==> src/rtl/bcd_mult_arbiter_if.sv <==
// Request/response/multiplier bundle for bcd_mult_arbiter.
// The master side is the requester pair, the response consumer and the shared multiplier.
interface bcd_mult_arbiter_if;
   logic [1:0]  req_valid;
   logic [31:0] req_x;
   logic [31:0] req_y;
   logic [1:0]  req_ready;
   logic        rsp_valid;
   logic        rsp_id;
   logic [31:0] rsp_product;
   logic        rsp_err;
   logic        rsp_ready;
   logic [15:0] mul_x;
   logic [15:0] mul_y;
   logic [31:0] mul_product;

   modport master (
      output req_valid, req_x, req_y, rsp_ready, mul_product,
      input  req_ready, rsp_valid, rsp_id, rsp_product, rsp_err, mul_x, mul_y
   );

   modport slave (
      input  req_valid, req_x, req_y, rsp_ready, mul_product,
      output req_ready, rsp_valid, rsp_id, rsp_product, rsp_err, mul_x, mul_y
   );
endinterface

==> src/rtl/bcd_mult_arbiter.sv <==
// Round-robin arbiter letting two requesters share one combinational BCD multiplier.
// Operands are digit-checked at grant; the product is sampled after a fixed settle window.
module bcd_mult_arbiter #(
   parameter int unsigned SETTLE_CYCLES = 2
) (
   input  logic              clk,
   input  logic              rst,
   bcd_mult_arbiter_if.slave bus
);
   typedef enum logic [1:0] {
      IDLE   = 2'd0,
      SETTLE = 2'd1,
      RESP   = 2'd2
   } state_t;

   localparam logic [3:0] SETTLE_LOAD = 4'(SETTLE_CYCLES);

   state_t      state;
   logic [3:0]  cnt;
   logic        ptr;      // requester favoured when both are valid
   logic [1:0]  grant;
   logic        gnt_id;
   logic [15:0] sel_x;
   logic [15:0] sel_y;
   logic        bad_bcd;

   function automatic logic has_bad_digit(input logic [15:0] v);
      logic bad;
      bad = 1'b0;
      for (int i = 0; i < 4; i++) begin
         if (v[4*i +: 4] > 4'd9) bad = 1'b1;
      end
      return bad;
   endfunction

   // NOTE: every signal written in always_comb gets a default first, so no path can infer a latch.
   always_comb begin
      grant  = 2'b00;
      gnt_id = (bus.req_valid == 2'b11) ? ptr : bus.req_valid[1];
      if (state == IDLE && !rst && bus.req_valid != 2'b00) begin
         grant = gnt_id ? 2'b10 : 2'b01;
      end
      sel_x   = gnt_id ? bus.req_x[31:16] : bus.req_x[15:0];
      sel_y   = gnt_id ? bus.req_y[31:16] : bus.req_y[15:0];
      bad_bcd = has_bad_digit(sel_x) | has_bad_digit(sel_y);
   end

   assign bus.req_ready = grant;

   // NOTE: sequential state uses non-blocking (<=) so every flop samples pre-edge values.
   always_ff @(posedge clk) begin
      if (rst) begin
         state           <= IDLE;
         cnt             <= 4'd0;
         ptr             <= 1'b0;
         bus.rsp_valid   <= 1'b0;
         bus.rsp_id      <= 1'b0;
         bus.rsp_product <= 32'd0;
         bus.rsp_err     <= 1'b0;
         bus.mul_x       <= 16'd0;
         bus.mul_y       <= 16'd0;
      end else begin
         unique case (state)
            IDLE: begin
               if (grant != 2'b00) begin
                  bus.mul_x  <= sel_x;
                  bus.mul_y  <= sel_y;
                  bus.rsp_id <= gnt_id;
                  ptr        <= ~gnt_id;
                  if (bad_bcd) begin
                     // Bad digits never reach the multiplier result path.
                     state           <= RESP;
                     bus.rsp_valid   <= 1'b1;
                     bus.rsp_err     <= 1'b1;
                     bus.rsp_product <= 32'd0;
                     cnt             <= 4'd0;
                  end else begin
                     state <= SETTLE;
                     cnt   <= SETTLE_LOAD;
                  end
               end
            end
            SETTLE: begin
               cnt <= cnt - 4'd1;
               if (cnt == 4'd1) begin
                  state           <= RESP;
                  bus.rsp_valid   <= 1'b1;
                  bus.rsp_err     <= 1'b0;
                  bus.rsp_product <= bus.mul_product;
               end
            end
            RESP: begin
               if (bus.rsp_ready) begin
                  state         <= IDLE;
                  bus.rsp_valid <= 1'b0;
               end
            end
            default: begin
               state         <= IDLE;
               bus.rsp_valid <= 1'b0;
            end
         endcase
      end
   end
endmodule
==> src/flat_wrapper.sv <==
// flat-port wrapper written by rule: the top's interface ports become plain ports
module bcd_mult_arbiter_flat 
#(
   parameter int unsigned SETTLE_CYCLES = 2
)
  (clk, rst, bus_req_valid, bus_req_x, bus_req_y, bus_rsp_ready, bus_mul_product, bus_req_ready, bus_rsp_valid, bus_rsp_id, bus_rsp_product, bus_rsp_err, bus_mul_x, bus_mul_y);
  bcd_mult_arbiter_if bus_i ();
  input  logic clk;
  input  logic rst;
  input wire logic [$bits(bus_i.req_valid)-1:0] bus_req_valid;
  input wire logic [$bits(bus_i.req_x)-1:0] bus_req_x;
  input wire logic [$bits(bus_i.req_y)-1:0] bus_req_y;
  input wire logic [$bits(bus_i.rsp_ready)-1:0] bus_rsp_ready;
  input wire logic [$bits(bus_i.mul_product)-1:0] bus_mul_product;
  output wire logic [$bits(bus_i.req_ready)-1:0] bus_req_ready;
  output wire logic [$bits(bus_i.rsp_valid)-1:0] bus_rsp_valid;
  output wire logic [$bits(bus_i.rsp_id)-1:0] bus_rsp_id;
  output wire logic [$bits(bus_i.rsp_product)-1:0] bus_rsp_product;
  output wire logic [$bits(bus_i.rsp_err)-1:0] bus_rsp_err;
  output wire logic [$bits(bus_i.mul_x)-1:0] bus_mul_x;
  output wire logic [$bits(bus_i.mul_y)-1:0] bus_mul_y;
  assign bus_i.req_valid = bus_req_valid;
  assign bus_i.req_x = bus_req_x;
  assign bus_i.req_y = bus_req_y;
  assign bus_i.rsp_ready = bus_rsp_ready;
  assign bus_i.mul_product = bus_mul_product;
  assign bus_req_ready = bus_i.req_ready;
  assign bus_rsp_valid = bus_i.rsp_valid;
  assign bus_rsp_id = bus_i.rsp_id;
  assign bus_rsp_product = bus_i.rsp_product;
  assign bus_rsp_err = bus_i.rsp_err;
  assign bus_mul_x = bus_i.mul_x;
  assign bus_mul_y = bus_i.mul_y;
  bcd_mult_arbiter #(.SETTLE_CYCLES(SETTLE_CYCLES)) u_core (.clk(clk), .rst(rst), .bus(bus_i));
endmodule
==> config.mk <==
export PLATFORM = asap7
export DESIGN_NAME = bcd_mult_arbiter_flat
export DESIGN_NICKNAME = d
export VERILOG_FILES = /design/src/rtl/bcd_mult_arbiter_if.sv /design/src/rtl/bcd_mult_arbiter.sv /design/src/flat_wrapper.sv
export SDC_FILE = /design/constraint.sdc
export NUM_CORES = 1
export LEC_CHECK = 0
export BUFFER_PORTS_ARGS = -buffer_cell BUFx2_ASAP7_75t_R
export CELL_PAD_IN_SITES_DETAIL_PLACEMENT = 1
export CELL_PAD_IN_SITES_GLOBAL_PLACEMENT = 1
export CORE_ASPECT_RATIO = 1.75
export CORE_UTILIZATION = 35
export CORNER = TC
export DETAILED_ROUTE_END_ITERATION = 8
export MAX_ROUTING_LAYER = M5
export PLACE_DENSITY = 0.9
export SLEW_MARGIN = 20
export SYNTH_ARGS = -nofsm -noshare
export SYNTH_HDL_FRONTEND = slang
export SYNTH_SLANG_ARGS = --single-unit
==> constraint.sdc <==
# times in ps, capacitances in fF
create_clock -name clk -period 240 [get_ports clk]
set_clock_uncertainty 5 [all_clocks]
set_input_delay 48 -clock clk [delete_from_list [all_inputs] [get_ports clk]]
set_output_delay 48 -clock clk [all_outputs]
set_load 5 [all_outputs]
==> results.md, run 1 <==
- The run finished, with violations left.
- The final reports fail on setup timing.
- The H-tree generated during clock tree synthesis spans 3 levels.
- Along the worst hold path, the cell count comes to 3.
- The final critical delay including setup and external delays is 280.9 ps.
- The total of fill cells in the finished design is 1178.
- For the worst flop-to-flop path, the logic depth is 7.
- The post-DP HPWL is 1.409 mm.
- From left edge to right edge, the die measures 11.78 um.
- The cell type contributing the most total cell area after synthesis is DFFHQNx1_ASAP7_75t_R.
- The most used flip-flop cell after synthesis is DFFHQNx1_ASAP7_75t_R.
- The worst hold-check path type is in -> reg.
- The share of synthesized area in the top cell type comes to 0.3683.
- The clock latency on the worst-skew pair is 62 ps.
- The die footprint is 225.1 um2.
- STA puts the critical path data required time at 187 ps.
- After detailed routing, the wire length on M2 is 562 um.
- The final number of setup-violating endpoints is 72.
- For this block, the routed nets add up to 1.737 mm of wire.
- The data arrival time of the critical path is 228 ps.
- The kind of end point of the critical path is an output port.
- The power density of the placed cells is 17410 nW/um2.
- The number of hold violations in the final report was 0.
- The worst supply voltage drop on vdd is 4.887 mV.
- In the final layout, the share of cells above drive strength 1 is 0.4693.
- The tightest hold margin is 12.08 ps.
- Of the total power, registers draw 0.333.
- The number of nets handed over by synthesis was 555.
- The sequential area share after synthesis is 0.3683.
- The family with the most delay on the worst path is flip-flops.
- The worst path setup slack after routing is -40.85 ps.
- The largest net degree at the start of global routing is 30.
- The startpoint kind of the worst setup timing path is a flop.
- The placer congestion estimate is 0.5872.
- Along the worst path, the maximum fanout reaches 3.
- The netlist area before placement is 58.58 um2.
- The clock edge transition at the registers on the reported setup and hold paths is 23 ps.
- Summing all flip-flop and latch instances after layout gives 21.58 um2.
- For this run, design rule violations remaining after detail routing come to 0.
- The worst slew margin relative to its limit is 0.6765.
- The number of vias in the routed layout is 5153.
- The cell leakage power is 76.67 nW.
- By area the synthesized netlist is led by DFFHQNx1_ASAP7_75t_R (37%), AOI221x1_ASAP7_75t_R (11%), AND3x1_ASAP7_75t_R (9.0%).
- The number of input and output port buffers inserted is 169.
- After the first detailed-routing iteration, the DRC count stood at 95.
- The worst setup path is of the reg -> out kind.
- The area added between synthesis and finish is 41.56%.
- The worst hold path begins at bus_mul_product[8].
- The number of antenna diodes in the final layout is 0.
- Of the total power, combinational logic draws 0.474.
- The number of buffer and inverter instances along the worst setup path is 2.
- The M3 wire length is 963 um.
- The fraction of registers with async set or reset after synthesis is 0.
- The worst-margin pin slew is 103.5 ps.
- The internal power contribution is 0.9406 mW.
- Pin placement for this block handled 170 I/O pins.
- The clock net in this run drives a total of 74 sinks.
- The max-capacitance violation count is 0.
- The capture instance of the worst register-to-register path is u_core.bus.rsp_err$_SDFFE_PP0P_.
- The signal on the critical path passes through BUFx3 -> AO21x2 -> AND2x4 -> BUFx6f.
- After synthesis the netlist holds a flip-flop and latch count of 74.
- The floorplan has 63 rows.
- The M4 wire length is 124 um.
- For this run, the number of Yosys warnings is 1.
- The via density per instance is 6.362.
- The per-instance average area after synthesis is 0.1290 um2.
- No sink is reached through more buffers than the 2 on the longest clock path.
- The unique cell type count in the Yosys netlist is 30.
- The total overflow left after global routing is 0.
- After technology mapping, the gate count stands at 454.
- The net switching fraction of the power is 0.3487.
- The slowest stage of the critical path is the DFFHQNx1_ASAP7_75t_R cell.
- The sink of the worst hold path is u_core.bus.rsp_product[8]$_SDFFE_PP0P_.
- The overall routing resource usage is 0.1212.
- The number of antenna-violating nets in the routed design is 0.
- TritonCTS built the clock tree.
- The tree is rooted in a BUFx4_ASAP7_75t_R.
- The routed wirelength normalized by instance count is 2.144 um.
- The setup slack after placement is -31.58 ps.
- The layout net count is 782.
- The power spent charging and discharging nets is 0.5036 mW.
- The die span in y is 19.11 um.
- For this run, the top clock speed supported by timing is 3561 MHz.
- The via count of the first global-routing pass came to 5382.
- The largest stage delay on the critical path is 67 ps.
- The pre-antenna-repair detailed-routing pass consisted of 4 iterations.
- The final-report max-slew violation count is 0.
- TritonCTS created 9 clock buffers.
- In the finished design, the share of the clock period the worst path needs comes to 1.170.
- The core footprint is 165.3 um2.
- The global-route wire length before repair is 2.680 mm.
- The commonest cells after synthesis are DFFHQNx1_ASAP7_75t_R (74), INVx1_ASAP7_75t_R (74), AND3x1_ASAP7_75t_R (60).
- In the final layout, the multi-input gates occupy 31.33 um2.
- Setup repair after global routing could not meet its margin everywhere.
- In this run the critical register-to-register path is launched from u_core.ptr$_SDFFE_PP0P_.
- The design draws 1.444 mW.
- The share of total power dissipated in the clock network is 0.193.
- The total negative setup slack is -1519 ps.
- The quantity of hold-fixing buffers added after cts is 0.
- The worst reg-to-reg setup slack is -34 ps.
- For this configuration, the core starts out at a cell density of 0.3543.
==> what timing repair did <==
action,4_1_cts,5_1_grt
setup endpoints to repair,40,60
setup buffers,7,4
resized for setup,21,17
pin swaps,13,7
cloned,2,3
==> flip-flops by register name (all words and copies together) (netlist names) <==
signal	count
u_core.bus.rsp_err	1
u_core.bus.rsp_product	32
u_core.bus.mul_y	16
u_core.cnt	4
u_core.bus.rsp_id	1
u_core.bus.rsp_valid	1
u_core.ptr	1
u_core.state	2
u_core.bus.mul_x	16
==> per-stage QoR <==
step                      instances  cell area [um2]    util
after global routing            810            82.93  0.5016
after detailed placement        782            78.08  0.4722
after floorplan                 454            58.58       -
after global placement          782            78.08  0.4722
final                           810            82.93  0.5016
after CTS                       805            81.69  0.4941
==> kinds of logic (layout without fill, tap and decap cells) <==
family / Yosys count / count (layout) / synth area share
AOI/OAI and AO/OA: 137 / 137 / 0.3076
xor gates and xnor gates: 2 / 2 / 0.005475
buffers and inverters: 107 / 337 / 0.1070
DFF: 74 / 74 / 0.3683
and+or+nand+nor: 134 / 134 / 0.2115
==> worst max-delay path by stage <==
| stage | start | end | cells past startpoint |
|---|---|---|---|
| after global placement | bus_req_valid[0] | u_core.bus.rsp_product[6]$_SDFFE_PP0P_ | 7 |
| final | u_core.ptr$_SDFFE_PP0P_ | bus_req_ready[0] | 4 |
| after CTS | u_core.ptr$_SDFFE_PP0P_ | bus_req_ready[1] | 5 |
| after detailed placement | bus_req_valid[1] | u_core.bus.rsp_product[10]$_SDFFE_PP0P_ | 7 |
| after floorplan | u_core.state[1]$_SDFFE_PP0P_ | u_core.cnt[1]$_SDFFE_PP0P_ | 7 |
| after global routing | u_core.ptr$_SDFFE_PP0P_ | bus_req_ready[1] | 5 |
==> worst register-to-register path: stages (launching register included) <==
cell	delay, ps
DFFHQNx1_ASAP7_75t_R	67
NAND2x2_ASAP7_75t_R	19
BUFx3_ASAP7_75t_R	24
AO221x1_ASAP7_75t_R	33
AOI22x1_ASAP7_75t_R	20
NAND3x2_ASAP7_75t_R	39
BUFx3_ASAP7_75t_R	30
AO32x1_ASAP7_75t_R	24
==> routing by layer <==
metal / track usage / share of wire / vias up
M1: - / - / 2047
M2: 0.1628 / 0.32 / 2750
M3: 0.2187 / 0.55 / 274
M4: 0.03174 / 0.071 / 82
M5: 0.03315 / 0.050 / 0
M6: - / 0 / 0
M7: - / 0 / -
==> power by group through the flow <==
stage               Clock [mW]  Combinational (mW)  Sequential [mW]
floorplan                    0               0.476            0.496
global placement             0               0.631            0.497
detailed placement           0               0.645            0.497
CTS                      0.281               0.669            0.481
global route             0.292               0.711            0.483
finish                   0.279               0.684            0.481
==> final cells by class <==
cell class | count | share of cell area
multi-input combinational | 273 | 0.3778
sequential | 74 | 0.2602
timing repair buffer | 249 | 0.2547
tap | 126 | 0.04430
inverter | 74 | 0.03938
clock buffer | 14 | 0.02356
==> placed cells by master (no fill, tap or decap), drive strengths merged <==
cell,Yosys,layout
AO21,44,44
AO22,24,24
OR4,6,6
XNOR2,2,2
AOI22,2,2
AO33,1,1
AND4,2,2
INV,74,74
AND5,2,2
DFFHQN,74,74
AO32,1,1
BUF,33,263
OA211,11,11
OAI21,2,2
AOI211,2,2
AO221,5,5
OA21,13,13
AND3,60,60
NAND2,37,37
OR2,6,6
AND2,17,17
AOI221,32,32
NOR2,3,3
NAND3,1,1
No activity file was read; power rests on OpenSTA's default activity.
==> run 2, diff against run 1 <==
CORE_UTILIZATION = 42   (was 35)
PLACE_DENSITY = 0.95   (was 0.9)
clock period = 365 ps   (was 240 ps; I/O delays follow)
==> results.md, run 2 (synthesis results as in run 1) <==
- u_core.bus.rsp_product holds more flip-flops than any other register.
- Dividing the detail-routed wire length by the instance count gives 2.142 um.
- In the layout the commonest cells are BUFx2_ASAP7_75t_R (169), INVx1_ASAP7_75t_R (74), DFFHQNx1_ASAP7_75t_R (74), AND3x1_ASAP7_75t_R (60), AO21x1_ASAP7_75t_R (43).
- The initial core utilization is 0.4298.
- The worst hold path begins at bus_mul_product[11].
- The number of buffers added by the clock tree synthesis step is 9.
- Of the cells placed in the final design, the portion with a size suffix greater than 1 is 0.4061.
- Once layout is complete, the cells apart from fillers number 732.
- The via count of the first global-routing pass is 4964.
- The floorplan step set the die width to 10.93 um.
- The core region is 136.3 um2.
- Across every metal layer, demand over resource in global routing totals 0.1300.
- The die footprint is 192.6 um2.
- The flow ran to the end, and the final reports show no timing, DRC or antenna violations.
- The worst pin sits at a relative slew slack of 0.5647.
- The reg-to-reg critical path startpoint is u_core.ptr$_SDFFE_PP0P_.
- Global routing finished with a remaining overflow of 0.
- The setup check on the worst reg-to-reg path leaves a slack of 63 ps.
- The worst supply voltage drop on vdd is 3.367 mV.
- The placed instance count is 715.
- Tracing the worst setup path back leads to its startpoint at u_core.ptr$_SDFFE_PP0P_.
- Counting along the longest clock path gives a buffer depth of 2.
- The clock latency on the worst-skew pair is 63 ps.
- The starting DRC count in detailed routing is 111.
- The first global-routing pass estimated 2.473 mm of wire.
- The critical path ends at bus_req_ready[1].
- For this design the ratio of total power to cell area is 12580 nW/um2.
- The worst hold-check path type is in -> reg.
- The quantity of hold-fixing buffers added after cts is 0.
- The type of the worst setup path is reg -> out.
- Subtracting the final worst setup slack from the clock period gives 352.9 ps.
- The H-tree was split into 3 levels.
- The detailed router placed 4826 vias in this run.
- The total wire length is 1.568 mm.
- The top achievable clock speed is 2834 MHz.
- The final-report max-slew violation count was 0.
- The site row count is 57.
- The via density per instance is 6.593.
- After clock tree synthesis, the repair step resized 0 gates.
- The depth of the most critical reg-to-reg path is 6.
- The number of hold violations in the final report is 0.
- The register cell area after layout is 21.58 um2.
- The max-capacitance violation count is 0.
- Entering global routing, the biggest net connects 38 pins.
- The area growth from synthesis to layout is 28.75%.
- The maximum net fanout on the critical path is 18.
- The worst setup path is captured at an output port.
- The detailed-routing iteration count for the pre-antenna-repair pass is 4.
- In the final layout, the multi-input gates occupy 30.73 um2.
- After detailed routing, the number of remaining DRC violations is 0.
- After clock tree synthesis, the clock-pin slew on the worst setup and hold paths is 26 ps.
- The clock drives 74 sinks.
- Setup repair after global routing left no endpoint under its margin.
- The number of input and output port buffers inserted is 169.
- In the finished design, the share of the clock period the worst path needs comes to 0.9669.
- The total of fill cells in the finished design is 1008.
- The number of flip-flops under the largest register name is 32.
- The total negative setup slack is 0 ps.
- The layout net count is 714.
- The capture instance of the worst register-to-register path is u_core.bus.rsp_product[29]$_SDFFE_PP0P_.
- The most common cell after layout, fill and taps aside is BUFx2_ASAP7_75t_R.
- The die span in y is 17.62 um.
- In this run the clock root is driven by a BUFx4_ASAP7_75t_R.
- The repair_antennas step left the layout with diodes totalling 0.
- The post-DP HPWL is 1.266 mm.
- At the pin with the least slew margin, the transition time is 139.3 ps.
- The cell leakage power is 63.24 nW.
- The data arrival time of the critical path is 275 ps.
- In the final layout, the registers with the most flip-flops are u_core.bus.rsp_product: 32 flops, u_core.bus.mul_x: 16 flops, u_core.bus.mul_y: 16 flops.
- The worst hold path was traced through 3 stages.
- The startpoint kind of the worst setup timing path is a flop.
- During I/O placement, the number of pins put on the boundary was 170.
- The TritonCTS clock tree is built.
- Once detail routing completed, the nets flagged for antenna violations numbered 0.
- The tightest hold margin is 35.10 ps.
- The placer congestion estimate is 0.5847.
- The critical path data required time is 287 ps.
- Setup violations remaining at the end of the flow were counted as 0.
-- run 2: cell count changes in the layout (fill, tap and decap cells not counted), moves of 2 or more --
cell and change:
BUFx6f_ASAP7_75t_R -14, BUFx12f_ASAP7_75t_R -4, BUFx3_ASAP7_75t_R -51, AND2x2_ASAP7_75t_R +6, BUFx24_ASAP7_75t_R +2, BUFx4f_ASAP7_75t_R -2
AND2x4_ASAP7_75t_R -6
-- run 2: power by group --
group	switching (mW)	internal, mW	total (mW)
Sequential	0.0172	0.301	0.318
Clock	0.0904	0.162	0.252
Combinational	0.215	0.164	0.379
-- run 2: metrics by stage --
stage / utilization / power (mW) / setup slack [ps] / cell area (um2)
floorplan: - / 0.6398 / 100.3 / 58.58
detailed placement: 0.5311 / 0.7050 / 35.88 / 72.39
finish: 0.5534 / 0.9492 / 12.10 / 75.42
global placement: 0.5311 / 0.6967 / 42.24 / 72.39
CTS: 0.5534 / 0.9521 / 10.49 / 75.42
global route: 0.5534 / 0.9766 / 0.7784 / 75.42
-- run 2: per-layer routing --
metal | global-route usage | routed length [um] | up-vias
M3 | 0.2266 | 833 | 285
M4 | 0.03861 | 121 | 74
M5 | 0.03266 | 72 | 0
M2 | 0.1840 | 540 | 2554
M6 | - | 0 | 0
M1 | - | - | 1913
M7 | - | 0 | -
-- run 2: how the worst min path moves through the flow --
stage,endpoint
5_1_grt,u_core.bus.rsp_product[11]$_SDFFE_PP0P_
6_report,u_core.bus.rsp_product[11]$_SDFFE_PP0P_
4_1_cts,u_core.bus.rsp_product[11]$_SDFFE_PP0P_
2_1_floorplan,u_core.bus.rsp_product[0]$_SDFFE_PP0P_
3_3_place_gp,u_core.bus.rsp_product[23]$_SDFFE_PP0P_
3_5_place_dp,u_core.bus.rsp_valid$_SDFFE_PP0P_
-- run 2: what timing repair did --
item                                    CTS  global route
endpoints found under the hold margin     0             0
setup buffers                             1             0
endpoints found under the setup margin    2             0
-- run 2: critical path: stages, from the launching register on --
cell	delay, ps
DFFHQNx1_ASAP7_75t_R	70
NAND2x2_ASAP7_75t_R	45
AND2x2_ASAP7_75t_R	43
AND2x2_ASAP7_75t_R	25
BUFx2_ASAP7_75t_R	28
-- run 2: cell type report --
type                    count  share of cell area
clock inverters             1            0.001353
repair buffers            181              0.1804
clock buffers              15             0.03770
multi-input cells         273              0.4075
inverters                  74             0.04292
well taps                 114             0.04408
flip-flops and latches     74              0.2861
==> run 3, diff against run 2 <==
ABC_AREA = 1   (was not set)
==> results.md, run 3 <==
- The flow ran to the end, and the final reports show no timing, DRC or antenna violations.
- The core footprint is 150.5 um2.
- The largest stage delay on the critical path is 69 ps.
- The power spent charging and discharging nets is 0.5571 mW.
- The area added between synthesis and finish is 31.61%.
- The worst path setup slack after routing is 6.820 ps.
- The initial core utilization is 0.4252.
- Counting every instance in the synthesized netlist gives 551.
- The TritonCTS clock tree is built.
- Dividing the detail-routed wire length by the instance count gives 2.041 um.
- In this run the static leakage power is 72.73 nW.
- The largest registers in the layout are u_core.bus.rsp_product: 32 flops, u_core.bus.mul_x: 16 flops, u_core.bus.mul_y: 16 flops.
- The smallest clock period supported by the final layout is computed as 358.2 ps.
- The register containing the most flip-flops in the final layout is u_core.bus.rsp_product.
- The area of combinational cells with multiple inputs is 33.74 um2.
- The clock latency on the worst-skew pair is 63 ps.
- The critical path data required time is 407 ps.
- The worst register-to-register path has a setup slack of 7 ps.
- The library cells used most frequently in the layout, excluding fill and tap cells, are BUFx2_ASAP7_75t_R (169), INVx1_ASAP7_75t_R (125), DFFHQNx1_ASAP7_75t_R (73), NAND2x1_ASAP7_75t_R (63), OAI21x1_ASAP7_75t_R (57).
- The total of warnings raised by yosys is 1.
- The unique cell type count in the Yosys netlist is 23.
- The cell type contributing the most total cell area after synthesis is DFFHQNx1_ASAP7_75t_R.
- The worst supply voltage drop on vdd is 5.799 mV.
- The worst slew margin relative to its limit is 0.3832.
- The startpoint kind of the worst setup timing path is a flop.
- The number of flip-flops under the largest register name is 32.
- Timing would allow up to 2792 MHz.
- The internal power contribution is 0.7342 mW.
- The commonest register cell after synthesis is DFFHQNx1_ASAP7_75t_R.
- The kind of end point of the critical path is a flop.
- The critical path is of the reg -> reg type.
- The per-instance average area after synthesis is 0.1161 um2.
- Buffers inserted during clock tree synthesis total 9.
- The number of H-tree branching levels is 3.
- The post-DP HPWL is 1.444 mm.
- After the first detailed-routing iteration, the DRC count stood at 72.
- The largest net degree at the start of global routing is 46.
- The layout net count is 836.
- The max-capacitance violation count is 0.
- The placed instance count is 839.
- Following the worst setup path forward leads to its endpoint at u_core.bus.rsp_product[13]$_SDFFE_PP0P_.
- Setup repair after global routing could not meet its margin everywhere.
- Dividing the final minimum period by the clock period gives 0.9813.
- In this run the power density over the cells is 15340 nW/um2.
- The net switching fraction of the power is 0.4314.
- Setup violations remaining at the end of the flow were counted as 0.
- The worst hold path belongs to the class in -> reg.
- The signal on the critical path passes through AND2x2 -> BUFx3 -> OAI21x1 -> NAND2x1 -> AOI21x1 -> NOR2x1 -> NAND2x1 -> NOR2x1 -> AOI21x1 -> BUFx10 -> NAND2x1 -> AOI21x1.
- The family with the most delay on the worst path is simple AND/OR/NAND/NOR gates.
- Summed over all layers, the routed wires come to 1.755 mm.
- The netlist area before placement is 63.98 um2.
- The maximum net fanout on the critical path is 24.
- The share of total power dissipated in sequential elements is 0.286.
- At the placement stage, the worst setup path has a slack of -5.172 ps.
- After routing, the total negative slack on setup checks comes to 0 ps.
- The total of fill cells in the finished design is 1195.
- The standard cell with the maximum stage delay on the critical path is DFFHQNx1_ASAP7_75t_R.
- The site row count is 60.
- The clock edge transition at the registers on the reported setup and hold paths is 26 ps.
- At the pin with the least slew margin, the transition time is 197.4 ps.
- The clock passes through at most 2 buffers.
- The finished layout holds 860 standard cells, fillers aside.
- The number of buffer and inverter instances along the worst setup path is 2.
- In this run the critical register-to-register path is launched from u_core.ptr$_SDFFE_PP0P_.
- In this run the critical register-to-register path is captured at u_core.bus.rsp_product[13]$_SDFFE_PP0P_.
- At the end of routability-driven placement, the weighted congestion stood at 0.5794.
- The floorplan die width is 11.33 um.
- Of the total power, combinational logic draws 0.516.
- The count of antenna diodes in the layout is 0.
- The pre-antenna-repair detailed-routing pass consisted of 2 iterations.
- The proportion of power drawn by the clock network is 0.199.
- Data on the critical path arrives at its endpoint at 400 ps.
- Dividing the detail-routed via count by the number of cells gives 6.236.
- Of all flip-flops after synthesis, the portion carrying an async set or reset was 0.
- The tightest hold margin is 39.22 ps.
- 170 I/O pins were placed.
- Counting flops and latches in the post-synthesis netlist gives 74.
- The share of post-route cells with drive strength above 1 is 0.3338.
- By count the netlist is led by INVx1_ASAP7_75t_R (126), DFFHQNx1_ASAP7_75t_R (74), NAND2x1_ASAP7_75t_R (64).
- The number of antenna-violating nets in the routed design is 0.
- The final-report max-slew violation count is 0.
- CTS placed an instance of BUFx4_ASAP7_75t_R at the clock tree root.
- The number of cells on the critical path is 12.
- The quantity of hold-fixing buffers added after cts is 0.
- The TritonCTS sink count is 74.
- The final route contains 5363 vias.
- Buffers placed on the I/O ports in this run total 169.
- Counting every net in the synthesized netlist gives 652.
- The overall routing resource usage is 0.1354.
- The critical path starts at u_core.ptr$_SDFFE_PP0P_.
- Registers take 21.59 um2.
- The die footprint is 207.6 um2.
- Yosys attributes the largest share of cell area to DFFHQNx1_ASAP7_75t_R (34%), OAI21x1_ASAP7_75t_R (10%), AOI21x1_ASAP7_75t_R (9.8%).
- The number of hold violations in the final report is 0.
- Leaving out fill and tap cells, the most frequent cell in the layout is BUFx2_ASAP7_75t_R.
- The residual overflow from global routing is 0.
- The via count of the first global-routing pass is 5631.
- The area fraction of the dominant cell type after synthesis is 0.3373.
- The sequential area share after synthesis is 0.3373.
- The most instantiated library cell after synthesis is INVx1_ASAP7_75t_R.
- The number of remaining DRC errors is 0.
- The overall power of the completed layout is 1.291 mW.
- Measured in cells, the most critical reg-to-reg path has a length of 12.
- The die span in y is 18.33 um.
- The first global-routing pass estimated 2.730 mm of wire.
==> run 3: routing by layer <==
metal  share of wire  track usage  vias to the layer above  wire length (um)
M1                 -            -                     2135                 -
M2              0.31       0.1763                     2846               539
M3              0.57       0.2488                      266              1005
M4             0.055      0.02482                      116                97
M5             0.064      0.04628                        0               112
M6                 0            -                        0                 0
M7                 0            -                        -                 0
==> run 3: cell type report <==
| cell class | count | area share |
|---|---|---|
| flip-flops and latches | 74 | 0.2565 |
| multi-input cells | 315 | 0.4007 |
| clock buffers | 15 | 0.03394 |
| well taps | 120 | 0.04156 |
| clock inverters | 1 | 0.001385 |
| inverters | 127 | 0.06649 |
| repair buffers | 208 | 0.1995 |
==> run 3: what timing repair did <==
item,in CTS,in global routing
setup endpoints to repair,4,34
setup buffers,1,4
gates resized for setup,3,6
pin swaps,0,2
==> run 3: worst min path at each step <==
stage	startpoint	to	depth (start not counted)
floorplan	u_core.bus.rsp_err$_SDFFE_PP0P_	u_core.bus.rsp_err$_SDFFE_PP0P_	1
global placement	u_core.bus.rsp_err$_SDFFE_PP0P_	u_core.bus.rsp_err$_SDFFE_PP0P_	1
detailed placement	u_core.bus.rsp_err$_SDFFE_PP0P_	u_core.bus.rsp_err$_SDFFE_PP0P_	1
CTS	bus_rsp_ready	u_core.state[1]$_SDFFE_PP0P_	3
global route	bus_req_y[16]	u_core.bus.mul_y[0]$_SDFFE_PP0P_	3
finish	bus_req_x[28]	u_core.bus.mul_x[12]$_SDFFE_PP0P_	3
==> run 3: metrics by stage <==
step	utilization	instance area [um2]
2_1_floorplan	-	63.98
3_3_place_gp	0.5354	80.55
3_5_place_dp	0.5354	80.55
4_1_cts	0.5563	83.70
5_1_grt	0.5596	84.20
6_report	0.5596	84.20
==> run 3: logic make-up after synthesis <==
logic type / after synthesis / share of synthesized area
buf+inv: 162 / 0.1374
simple gates: 151 / 0.2363
flops: 74 / 0.3373
compound gates: 164 / 0.2890
==> run 3: worst reg2reg max path: stages (launching register included) <==
cell and delay, ps:
DFFHQNx1_ASAP7_75t_R 69, AND2x2_ASAP7_75t_R 37, BUFx3_ASAP7_75t_R 27, OAI21x1_ASAP7_75t_R 21, NAND2x1_ASAP7_75t_R 15, AOI21x1_ASAP7_75t_R 18
NOR2x1_ASAP7_75t_R 18, NAND2x1_ASAP7_75t_R 20, NOR2x1_ASAP7_75t_R 19, AOI21x1_ASAP7_75t_R 23, BUFx10_ASAP7_75t_R 38, NAND2x1_ASAP7_75t_R 19
AOI21x1_ASAP7_75t_R 14
==> run 3: power by group through the flow <==
stage / clock (mW) / combinational, mW / sequential [mW]
after global routing: 0.265 / 0.696 / 0.372
after floorplan: 0 / 0.519 / 0.373
after global placement: 0 / 0.633 / 0.378
after CTS: 0.258 / 0.655 / 0.369
final: 0.256 / 0.666 / 0.369
after detailed placement: 0 / 0.647 / 0.381
